[src/rtl/spi_cmd_bridge.sv]
// SPI command bridge: decodes a 4-byte SPI frame at end of transfer
// and runs one read or write on the system memory bus.
module spi_cmd_bridge #(
  parameter int unsigned ACK_TIMEOUT = 15
) (
  input  logic        clk_sys,
  input  logic        reset,
  input  logic        spi_cs_n,
  input  logic [7:0]  rx0,
  input  logic [7:0]  rx1,
  input  logic [7:0]  rx2,
  input  logic [7:0]  rx3,
  output logic        bus_req,
  output logic        bus_rw_n,
  output logic [15:0] bus_addr,
  output logic [7:0]  bus_wdata,
  input  logic [7:0]  bus_rdata,
  input  logic        bus_ack,
  output logic [7:0]  rd_data,
  output logic        busy,
  output logic        err
);

  typedef enum logic [1:0] {
    IDLE,
    REQ,
    WAIT,
    DONE
  } state_t;

  localparam logic [7:0] TO_LAST = 8'(ACK_TIMEOUT - 1);

  state_t      state_q, state_d;
  logic        cs_s1_q, cs_s1_d;
  logic        cs_s2_q, cs_s2_d;
  logic        cs_s3_q, cs_s3_d;
  logic        eot_q, eot_d;
  logic [15:0] addr_q, addr_d;
  logic        rw_n_q, rw_n_d;
  logic [7:0]  wdata_q, wdata_d;
  logic        req_q, req_d;
  logic [7:0]  rd_q, rd_d;
  logic        busy_q, busy_d;
  logic        err_q, err_d;
  logic [7:0]  timer_q, timer_d;

  logic unused_rx;
  assign unused_rx = ^rx0[4:0];

  always_ff @(posedge clk_sys) begin
    if (reset) begin
      state_q <= IDLE;
      cs_s1_q <= 1'b1;
      cs_s2_q <= 1'b1;
      cs_s3_q <= 1'b1;
      eot_q   <= 1'b0;
      addr_q  <= '0;
      rw_n_q  <= 1'b1;
      wdata_q <= '0;
      req_q   <= 1'b0;
      rd_q    <= '0;
      busy_q  <= 1'b0;
      err_q   <= 1'b0;
      timer_q <= '0;
    end else begin
      state_q <= state_d;
      cs_s1_q <= cs_s1_d;
      cs_s2_q <= cs_s2_d;
      cs_s3_q <= cs_s3_d;
      eot_q   <= eot_d;
      addr_q  <= addr_d;
      rw_n_q  <= rw_n_d;
      wdata_q <= wdata_d;
      req_q   <= req_d;
      rd_q    <= rd_d;
      busy_q  <= busy_d;
      err_q   <= err_d;
      timer_q <= timer_d;
    end
  end

  always_comb begin
    state_d = state_q;
    cs_s1_d = spi_cs_n;
    cs_s2_d = cs_s1_q;
    cs_s3_d = cs_s2_q;
    eot_d   = cs_s2_q & ~cs_s3_q;
    addr_d  = addr_q;
    rw_n_d  = rw_n_q;
    wdata_d = wdata_q;
    req_d   = req_q;
    rd_d    = rd_q;
    busy_d  = busy_q;
    err_d   = err_q;
    timer_d = timer_q;

    // a frame arriving anywhere but IDLE is an overrun
    if (eot_q) begin
      if (state_q == IDLE) begin
        busy_d  = 1'b1;
        rw_n_d  = ~rx0[6];
        addr_d  = rx0[7] ? addr_q + 16'd1
                         : {rx1, rx2};
        if (rx0[6]) wdata_d = rx3;
        if (rx0[5]) err_d = 1'b0;
        state_d = REQ;
      end else begin
        err_d = 1'b1;
      end
    end

    unique case (state_q)
      IDLE: ;
      REQ: begin
        req_d   = 1'b1;
        timer_d = '0;
        state_d = WAIT;
      end
      WAIT: begin
        if (bus_ack) begin
          req_d   = 1'b0;
          if (rw_n_q) rd_d = bus_rdata;
          state_d = DONE;
        end else if (timer_q == TO_LAST) begin
          req_d   = 1'b0;
          err_d   = 1'b1;
          state_d = DONE;
        end else begin
          timer_d = timer_q + 8'd1;
        end
      end
      DONE: begin
        busy_d  = 1'b0;
        state_d = IDLE;
      end
      default: state_d = IDLE;
    endcase
  end

  assign bus_req   = req_q;
  assign bus_rw_n  = rw_n_q;
  assign bus_addr  = addr_q;
  assign bus_wdata = wdata_q;
  assign rd_data   = rd_q;
  assign busy      = busy_q;
  assign err       = err_q;

endmodule

[config.mk]
export PLATFORM = asap7
export DESIGN_NAME = spi_cmd_bridge
export DESIGN_NICKNAME = d
export VERILOG_FILES = /design/src/rtl/spi_cmd_bridge.sv
export SDC_FILE = /design/constraint.sdc
export NUM_CORES = 1
export LEC_CHECK = 0
export ABC_AREA = 1
export BUFFER_PORTS_ARGS = -buffer_cell BUFx2_ASAP7_75t_R
export CORE_MARGIN = 0.75
export CORE_UTILIZATION = 61
export CORNER = WC
export CTS_BUF_LIST = BUFx4_ASAP7_75t_R BUFx8_ASAP7_75t_R
export CTS_CLUSTER_SIZE = 25
export DETAILED_ROUTE_END_ITERATION = 7
export GPL_ROUTABILITY_DRIVEN = 0
export GPL_TIMING_DRIVEN = 0
export PLACE_DENSITY = 0.89
export SETUP_SLACK_MARGIN = 10.0
export SLEW_MARGIN = 25
export SYNTH_ARGS = -nofsm -noshare
export SYNTH_HDL_FRONTEND = slang
export SYNTH_SLANG_ARGS = --single-unit
[constraint.sdc]
# times in ps, capacitances in fF
create_clock -name clk_sys -period 960 [get_ports clk_sys]
set_input_delay 48 -clock clk_sys [delete_from_list [all_inputs] [get_ports clk_sys]]
set_output_delay 48 -clock clk_sys [all_outputs]
set_load 10 [all_outputs]
==> impl_metrics.env, run 1 <==
export IMPL_status="complete, no violations"
export IMPL_synth_cells=366
export IMPL_rsz0062_at_grt="no"
export IMPL_dr_pass1_iters=4
export IMPL_end_kind="flip-flop"
export IMPL_wl_m2_um=291
export IMPL_routed_via_density=6.278
export IMPL_cp_arrival_ps=444
export IMPL_r2r_slack_ps=579
export IMPL_track_usage_pct=10.62
export IMPL_crit_fanout=10
export IMPL_critPathLaunch="timer_q[2]"
export IMPL_ys_seq_area_share_pct=33.33
export IMPL_numPortBuffers=72
export IMPL_first_global_vias=3344
export IMPL_power_mw=0.08787
export IMPL_wl_m3_um=443
export IMPL_synth_nets=410
export IMPL_area_growth_synth_to_final_pct=20.13
export IMPL_place_ws_ps=593.2
export IMPL_crit_reg2reg_launch="timer_q[2]"
export IMPL_synthFlopType="DFFHQNx1"
export IMPL_placed_area_um2=50.80
export IMPL_clkTransAtPathRegs_ps=48
export IMPL_setup_tns_ps=0
export IMPL_root_buffer="BUFx4"
export IMPL_grt_pass1_wl_um=1385
export IMPL_vias=3252
export IMPL_htree_levels=2
export IMPL_syn_area_um2=43.74
export IMPL_n_antenna_cell=0
export IMPL_cts_sinks=50
export IMPL_min_period_ps=381.4
export IMPL_die_w_um=9.967
export IMPL_synth_common_cells="INVx1 (58), DFFHQNx1 (50), NAND2x1 (34)"
export IMPL_ant_nets=0
export IMPL_maxCapViolCount=0
export IMPL_hp_class="in2reg"
export IMPL_maxSlewViolCount=0
export IMPL_fin_cells=518
export IMPL_ys_async_sr_fraction_pct=0
export IMPL_cpPeakStageDelay_ps=118
export IMPL_ys_seq_elements=50
export IMPL_die_area_um2=99.34
export IMPL_setup_viol=0
export IMPL_clockBufferDepth=2
export IMPL_final_hold_viol_count=0
export IMPL_core_area_um2=70.51
export IMPL_powerDensity_nw_per_um2=1672
export IMPL_routed_wl_um=833
export IMPL_fmax_mhz=2622
export IMPL_cp_slowest_cell="DFFHQNx1"
export IMPL_syn_area_per_cell_um2=0.1195
export IMPL_die_y_um=9.967
export IMPL_gr_total_overflow=0
export IMPL_synth_area_leaders="DFFHQNx1 (33%), AOI21x1 (7.2%), NAND2x1 (6.8%)"
export IMPL_insertion_delay_ps=85
export IMPL_hold_start="rx2[1]"
export IMPL_fin_nets=499
export IMPL_crit_chain="NOR2x2 > INVx2 > NOR2x1 > AO21x2 > BUFx12f > AO21x1 > AOI21x1"
export IMPL_tightest_slew_ps=105.1
export IMPL_path_buf_inv=2
export IMPL_drc_errors=0
export IMPL_dp_hpwl_um=644.9
export IMPL_m4WireLength_um=65
export IMPL_maxUsedRoutingLayer="M5"
export IMPL_fin_ws_ps=578.6
export IMPL_relSlewSlack_pct=67.15
export IMPL_crit_path_start_kind="flip-flop"
export IMPL_cts_tree="built"
export IMPL_grt_max_degree=18
export IMPL_wl_per_cell_um=1.608
export IMPL_start_util_pct=62.03
export IMPL_p_leak_nw=721.3
export IMPL_criticalPathCategory="reg2reg"
export IMPL_finalInstanceArea_um2=52.55
export IMPL_drt_iter0_drc=43
export IMPL_peakVddDrop_v=0.0009041
export IMPL_synth_top_cell_by_area="DFFHQNx1"
export IMPL_dp_cells=500
export IMPL_critical_path_top_delay_family="flip-flops"
export IMPL_ioPinCount=80
export IMPL_synth_distinct_cells=33
export IMPL_row_count=31
export IMPL_layout_drive_gt1_share_pct=41.01
export IMPL_crit_required_ps=1022
export IMPL_fin_skew_ps=6.056
export IMPL_fin_crit_sh_pct=39.73
export IMPL_synth_most_common_cell="INVx1"
export IMPL_yosysTopAreaCellShare_pct=33.33
export IMPL_cts_buffers=5
export IMPL_yosysWarnings=1
==> placed cells by master (no fill, tap or decap), types with 5 or more instances in the layout <==
cell type  netlist  layout
BUFx2           13      95
INVx1           58      58
DFFHQNx1        50      50
NAND2x1         34      34
NOR2x1          29      29
OA21x2          27      27
AOI21x1         27      27
AO21x1          25      25
OAI21x1         18      18
AND2x2          14      14
NAND3x1         10      10
OA211x2         10      10
AND3x1           8       8
NOR2x2           5       5
OR4x1            5       5
BUFx4            0       5
==> flip-flops by register name (all words and copies together) (netlist names), 2 cells and up <==
name / cells
bus_wdata: 8
timer_q: 8
bus_addr: 16
state_q: 2
rd_data: 8
==> layout make-up <==
| cell class | instances | area [um2] |
|---|---|---|
| Clock inverter | 3 | 0.5103 |
| Multi-Input combinational cell | 227 | 23.63 |
| Tap cell | 62 | 1.808 |
| Clock buffer | 5 | 0.5103 |
| Fill cell | 379 | 17.96 |
| Timing Repair Buffer | 82 | 5.978 |
| Sequential cell | 50 | 14.58 |
| Inverter | 65 | 3.003 |
| Buffer | 24 | 2.522 |
==> power by group <==
| group | internal [mW] | total, mW | switching (mW) |
|---|---|---|---|
| combinational | 0.00463 | 0.0118 | 0.00657 |
| sequential | 0.0490 | 0.0495 | 0.000417 |
| clock | 0.00907 | 0.0266 | 0.0175 |
| total | 0.0627 | 0.0879 | 0.0245 |
==> timing repair <==
item / in CTS / in global routing
hold endpoints to repair: 10 / 0
hold buffers: 10 / 0
endpoints found under the setup margin: 0 / 0
gates resized for setup: 0 / 0
setup buffers: 0 / 0
==> worst reg2reg max path, stage delays in order, from the launching register on <==
cell	delay, ps
DFFHQNx1	118
NOR2x2	46
INVx2	24
NOR2x1	22
AO21x2	53
BUFx12f	38
AO21x1	37
AOI21x1	20
==> per-stage QoR <==
step | hold WS, ps | utilization, %
global placement | 68.25 | 72.04
CTS | 5.662 | 74.52
global route | 2.767 | 74.52
finish | 6.459 | 74.52
detailed placement | 68.25 | 72.04
floorplan | 64.36 | -
==> logic make-up after synthesis <==
group | synth area share [%]
AOI/OAI and AO/OA | 27.40
DFF | 33.33
buffers and inverters | 12.63
and+or+nand+nor | 26.27
xor gates and xnor gates | 0.3667
==> path summary, 6_finish.rpt <==
path / endpoint / depth (start not counted)
hold reg to reg: cs_s2_q / 1
setup / recovery: timer_q[1] / 7
setup reg to reg: timer_q[1] / 7
hold / removal: bus_addr[1] / 3
==> routing by layer <==
layer / vias to the layer above / track usage (%)
M4: 51 / 3.044
M2: 1680 / 21.70
M1: 1351 / -
M7: - / 0
M3: 170 / 23.56
M6: 0 / 0
M5: 0 / 2.833
Note: power is estimated with default switching activity, not from simulation.
==> run 2, diff against run 1 <==
Settings changed: CORE_UTILIZATION 61 to 51, PLACE_DENSITY 0.89 to 0.8.
Clock period 960 ps to 340 ps, I/O delays scaled along.
==> run 2 against run 1 <==
The run now ends with setup timing unresolved. Count of clock-buffer cells in the layout unchanged. Combinational power rose to 3.3 times the previous value. Sequential power increased to 2.8 times the previous value. First-iteration DRC count down 56%. Critical path depth stayed put. Power grew to 2.9 times the previous value. Global-route usage down 0.46 points. Via count up 10%. Clock skew is 0.60 ps higher. Design area is 13% higher. Register-to-register slack worse by 590 ps. Sequential cell count unchanged. Largest cell class unchanged.
==> impl_metrics.env, run 2 (synthesis results as in run 1) <==
export IMPL_status="finished with violations"
export IMPL_violations="setup timing"
export IMPL_end_kind="flip-flop"
export IMPL_setup_tns_ps=-67.20
export IMPL_m4WireLength_um=76
export IMPL_fillers=420
export IMPL_p_leak_nw=872.5
export IMPL_ant_nets=0
export IMPL_die_y_um=10.76
export IMPL_final_cell_mix="BUFx2 (141), INVx1 (51), DFFHQNx1 (50)"
export IMPL_relSlewSlack_pct=66.39
export IMPL_final_hold_viol_count=0
export IMPL_track_usage_pct=10.16
export IMPL_holdPathStages=3
export IMPL_criticalPathCategory="reg2reg"
export IMPL_hp_class="in2reg"
export IMPL_fin_ws_ps=-10.64
export IMPL_crit_fanout=5
export IMPL_crit_required_ps=403
export IMPL_routed_wl_um=950
export IMPL_core_area_um2=84.77
export IMPL_cp_slowest_cell="DFFHQNx1"
export IMPL_cts_tree="built"
export IMPL_drc_errors=0
export IMPL_largest_reg_flops=16
export IMPL_first_global_vias=3430
export IMPL_wl_m2_um=335
export IMPL_min_period_ps=350.6
export IMPL_vias=3593
export IMPL_cts_sinks=50
export IMPL_cp_arrival_ps=413
export IMPL_crit_path_start_kind="flip-flop"
export IMPL_insertion_delay_ps=87
export IMPL_dp_hpwl_um=646.2
export IMPL_root_buffer="BUFx4"
export IMPL_wl_per_cell_um=1.605
export IMPL_ioPinCount=80
export IMPL_fmax_mhz=2852
export IMPL_cts_buffers=5
export IMPL_maxCapViolCount=0
export IMPL_htree_levels=2
export IMPL_wl_m3_um=503
export IMPL_reg2regPathDepth=7
export IMPL_dr_pass1_iters=4
export IMPL_maxSlewViolCount=0
export IMPL_gr_total_overflow=0
export IMPL_seqCellArea_um2=14.58
export IMPL_clockBufferDepth=2
export IMPL_powerDensity_nw_per_um2=4280
export IMPL_area_growth_synth_to_final_pct=35.30
export IMPL_die_w_um=10.76
export IMPL_clkTransAtPathRegs_ps=46
export IMPL_n_antenna_cell=0
export IMPL_numPortBuffers=72
export IMPL_final_common_cell="BUFx2"
export IMPL_grt_max_degree=18
export IMPL_peakVddDrop_v=0.002356
export IMPL_grt_pass1_wl_um=1500
export IMPL_layout_drive_gt1_share_pct=51.72
export IMPL_drt_iter0_drc=19
export IMPL_crit_chain="INVx3 > NOR2x2 > NAND2x1 > AO21x2 > BUFx12f > AO21x1 > AOI21x1"
export IMPL_fin_nets=567
export IMPL_start_util_pct=51.60
export IMPL_tightest_slew_ps=107.6
export IMPL_die_area_um2=115.8
export IMPL_rsz0062_at_grt="yes"
export IMPL_multi_input_area_um2=24.47
export IMPL_fin_crit_sh_pct=103.1
export IMPL_row_count=34
export IMPL_holdWs_ps=2.719
export IMPL_setup_viol=10
export IMPL_power_mw=0.2533
export IMPL_cpPeakStageDelay_ps=107
export IMPL_routed_via_density=6.069
export IMPL_fin_skew_ps=6.652
## run 2: changes by cell type in the layout (fill, tap and decap cells not counted), sizes merged
cell / previous run / this run
BUF: 111 / 179
CKINVDC: 1 / 0
INV: 67 / 68
## run 2: area by class of cell
class                   instances  share of cell area, %
inverters                      65                  5.395
clock inverters                 3                 0.5174
clock buffers                   5                 0.8623
flip-flops and latches         50                  24.64
well taps                      68                  3.351
plain buffers                  18                  3.400
multi-input cells             227                  41.34
repair buffers                156                  20.50
## run 2: final timing paths
path	to	slack, ps	from
max	timer_q[1]	-11	state_q[0]
min	rd_data[4]	3	bus_rdata[4]
max reg2reg	timer_q[1]	-11	state_q[0]
min reg2reg	cs_s2_q	68	cs_s1_q
## run 2: what timing repair did
item,4_1_cts,5_1_grt
hold buffers,38,2
hold endpoints to repair,30,2
setup buffers,23,18
resized for setup,17,28
endpoints found under the setup margin,39,42
cloned,2,1
pin swaps,17,27
## run 2: layer usage
metal	GRT usage, %	part of all wire, %	up-vias
M7	0	0	-
M6	0	0	0
M5	2.912	3.6	0
M4	2.907	8.0	50
M3	22.75	53	188
M2	20.42	35	1869
M1	-	-	1486
## run 2: where the power goes
group          total, mW  leakage (nW)  internal, mW  switching (mW)
Sequential         0.139           129         0.138         0.00108
Combinational     0.0393           730        0.0180          0.0205
Clock             0.0746          13.6        0.0257          0.0489
Total              0.253           873         0.182          0.0705
## run 2: through the flow
stage | cells | area, um2 | util (%) | worst slack, ps
floorplan | 366 | 43.90 | - | -5.224
finish | 592 | 59.18 | 69.81 | -10.64
global route | 592 | 59.18 | 69.81 | -20.59
CTS | 571 | 56.42 | 66.56 | -11.90
detailed placement | 506 | 51.13 | 60.32 | -23.34
global placement | 506 | 51.13 | 60.32 | -24.48
## run 2: critical path, delay by kind of cell (launching register included)
kind	cells	cell delay (ps)
AO/OA/AOI/OAI	3	109
flip-flops	1	107
buffers and inverters	2	59
AND/OR/NAND/NOR	2	50
==> run 3, diff against run 2 <==
Settings changed: CORE_ASPECT_RATIO from default to 1.5, CORE_UTILIZATION 51 to 61, PLACE_DENSITY 0.8 to 0.89.
Clock period 340 ps to 438 ps, I/O delays scaled along.
==> run 3 against run 2 <==
The run now ends clean. Sequential cell count stayed put. Design area is 7.9% lower. Clock skew is 0.84 ps lower. Critical endpoint is now timer_q[4]. Utilization is 7.7 points higher. Global-route usage is 1.5 points higher. Critical path depth stayed put. Largest power group unchanged. Count of clock-buffer cells in the layout stayed put.
==> impl_metrics.env, run 3 (synthesis results as in run 1) <==
export IMPL_peakVddDrop_v=0.001622
export IMPL_routed_via_density=6.075
export IMPL_place_ws_ps=63.62
export IMPL_ioPinCount=80
export IMPL_core_area_um2=70.36
export IMPL_status="complete, no violations"
export IMPL_routed_wl_um=875
export IMPL_setup_viol=0
export IMPL_track_usage_pct=11.64
export IMPL_fin_skew_ps=5.815
export IMPL_fillers=336
export IMPL_maxCapViolCount=0
export IMPL_finalInstanceArea_um2=54.51
export IMPL_dr_pass1_iters=4
export IMPL_cts_buffers=5
export IMPL_seqCellArea_um2=14.58
export IMPL_row_count=38
export IMPL_multi_input_area_um2=23.63
export IMPL_criticalPathCategory="reg2reg"
export IMPL_fin_ws_ps=57.89
export IMPL_powerDensity_nw_per_um2=3475
export IMPL_clkTransAtPathRegs_ps=43
export IMPL_fin_crit_sh_pct=86.78
export IMPL_cts_sinks=50
export IMPL_die_w_um=8.413
export IMPL_die_y_um=11.87
export IMPL_cts_tree="built"
export IMPL_placed_area_um2=51.21
export IMPL_n_antenna_cell=0
export IMPL_gr_total_overflow=0
export IMPL_area_growth_synth_to_final_pct=24.63
export IMPL_maxUsedRoutingLayer="M5"
export IMPL_rsz0062_at_grt="no"
export IMPL_crit_fanout=10
export IMPL_m4WireLength_um=71
export IMPL_ant_nets=0
export IMPL_crit_path_start_kind="flip-flop"
export IMPL_grt_pass1_wl_um=1465
export IMPL_drt_iter0_drc=58
export IMPL_final_common_cell="BUFx2"
export IMPL_root_buffer="BUFx4"
export IMPL_first_global_vias=3498
export IMPL_r2r_slack_ps=58
export IMPL_largest_reg_flops=16
export IMPL_hp_class="in2reg"
export IMPL_final_cell_mix="BUFx2 (121), INVx1 (58), DFFHQNx1 (50)"
export IMPL_relSlewSlack_pct=68.14
export IMPL_p_leak_nw=743.8
export IMPL_drc_errors=0
export IMPL_fmax_mhz=2631
export IMPL_fin_nets=525
export IMPL_layout_drive_gt1_share_pct=44.07
export IMPL_crit_required_ps=500
export IMPL_wl_m2_um=269
export IMPL_start_util_pct=62.16
export IMPL_numPortBuffers=72
export IMPL_dp_hpwl_um=674.3
export IMPL_end_kind="flip-flop"
export IMPL_wl_per_cell_um=1.571
export IMPL_tightest_slew_ps=101.9
export IMPL_final_hold_viol_count=0
export IMPL_clockBufferDepth=2
export IMPL_cts_resized=0
export IMPL_grt_max_degree=16
export IMPL_die_area_um2=99.86
export IMPL_cp_arrival_ps=442
export IMPL_vias=3384
export IMPL_insertion_delay_ps=85
export IMPL_setup_tns_ps=0
export IMPL_wl_m3_um=498
export IMPL_maxSlewViolCount=0
export IMPL_min_period_ps=380.1
export IMPL_htree_levels=2
[run 3: final timing paths]
| check | cells past startpoint | end | start |
|---|---|---|---|
| max | 7 | timer_q[4] | timer_q[2] |
| min | 4 | bus_addr[6] | reset |
| max reg2reg | 7 | timer_q[4] | timer_q[2] |
| min reg2reg | 1 | cs_s2_q | cs_s1_q |
[run 3: area by class of cell]
cell class                      count  area share, %
Clock buffer                        5         0.9361
Sequential cell                    50          26.75
Tap cell                           76          4.065
Inverter                           65          5.509
Buffer                             24          4.627
Timing Repair Buffer              108          14.44
Clock inverter                      2         0.3209
Multi-Input combinational cell    227          43.35
[run 3: layer usage]
layer,GRT usage (%),vias up
M1,-,1402
M4,3.428,54
M7,0,-
M5,3.768,0
M6,0,0
M2,20.74,1729
M3,27.85,199
[run 3: timing repair]
item | in CTS | in global routing
hold buffers | 34 | 2
endpoints found under the setup margin | 0 | 0
hold endpoints to repair | 29 | 2
setup buffers | 0 | 0
[run 3: per-stage QoR]
stage / std cells / util, % / hold WS [ps] / power [mW]
floorplan: 366 / - / 38.26 / 0.1295
global placement: 514 / 72.77 / 63.42 / 0.1366
detailed placement: 514 / 72.77 / 63.70 / 0.1368
CTS: 555 / 77.27 / 0.6709 / 0.1889
global route: 557 / 77.48 / 4.860 / 0.1941
finish: 557 / 77.48 / 5.323 / 0.1894
[run 3: where the power goes]
group / switching, mW / leakage, nW / internal, mW
clock: 0.0346 / 11.1 / 0.0181
combinational: 0.0152 / 604 / 0.0124
sequential: 0.000906 / 129 / 0.107
[run 3: worst max-delay path, stage by stage, from the launching register on]
cell and delay (ps):
DFFHQNx1 118, NOR2x2 47, INVx2 24, NOR2x1 21, AO21x2 53, BUFx12f 38
AO21x1 34, AOI21x1 18
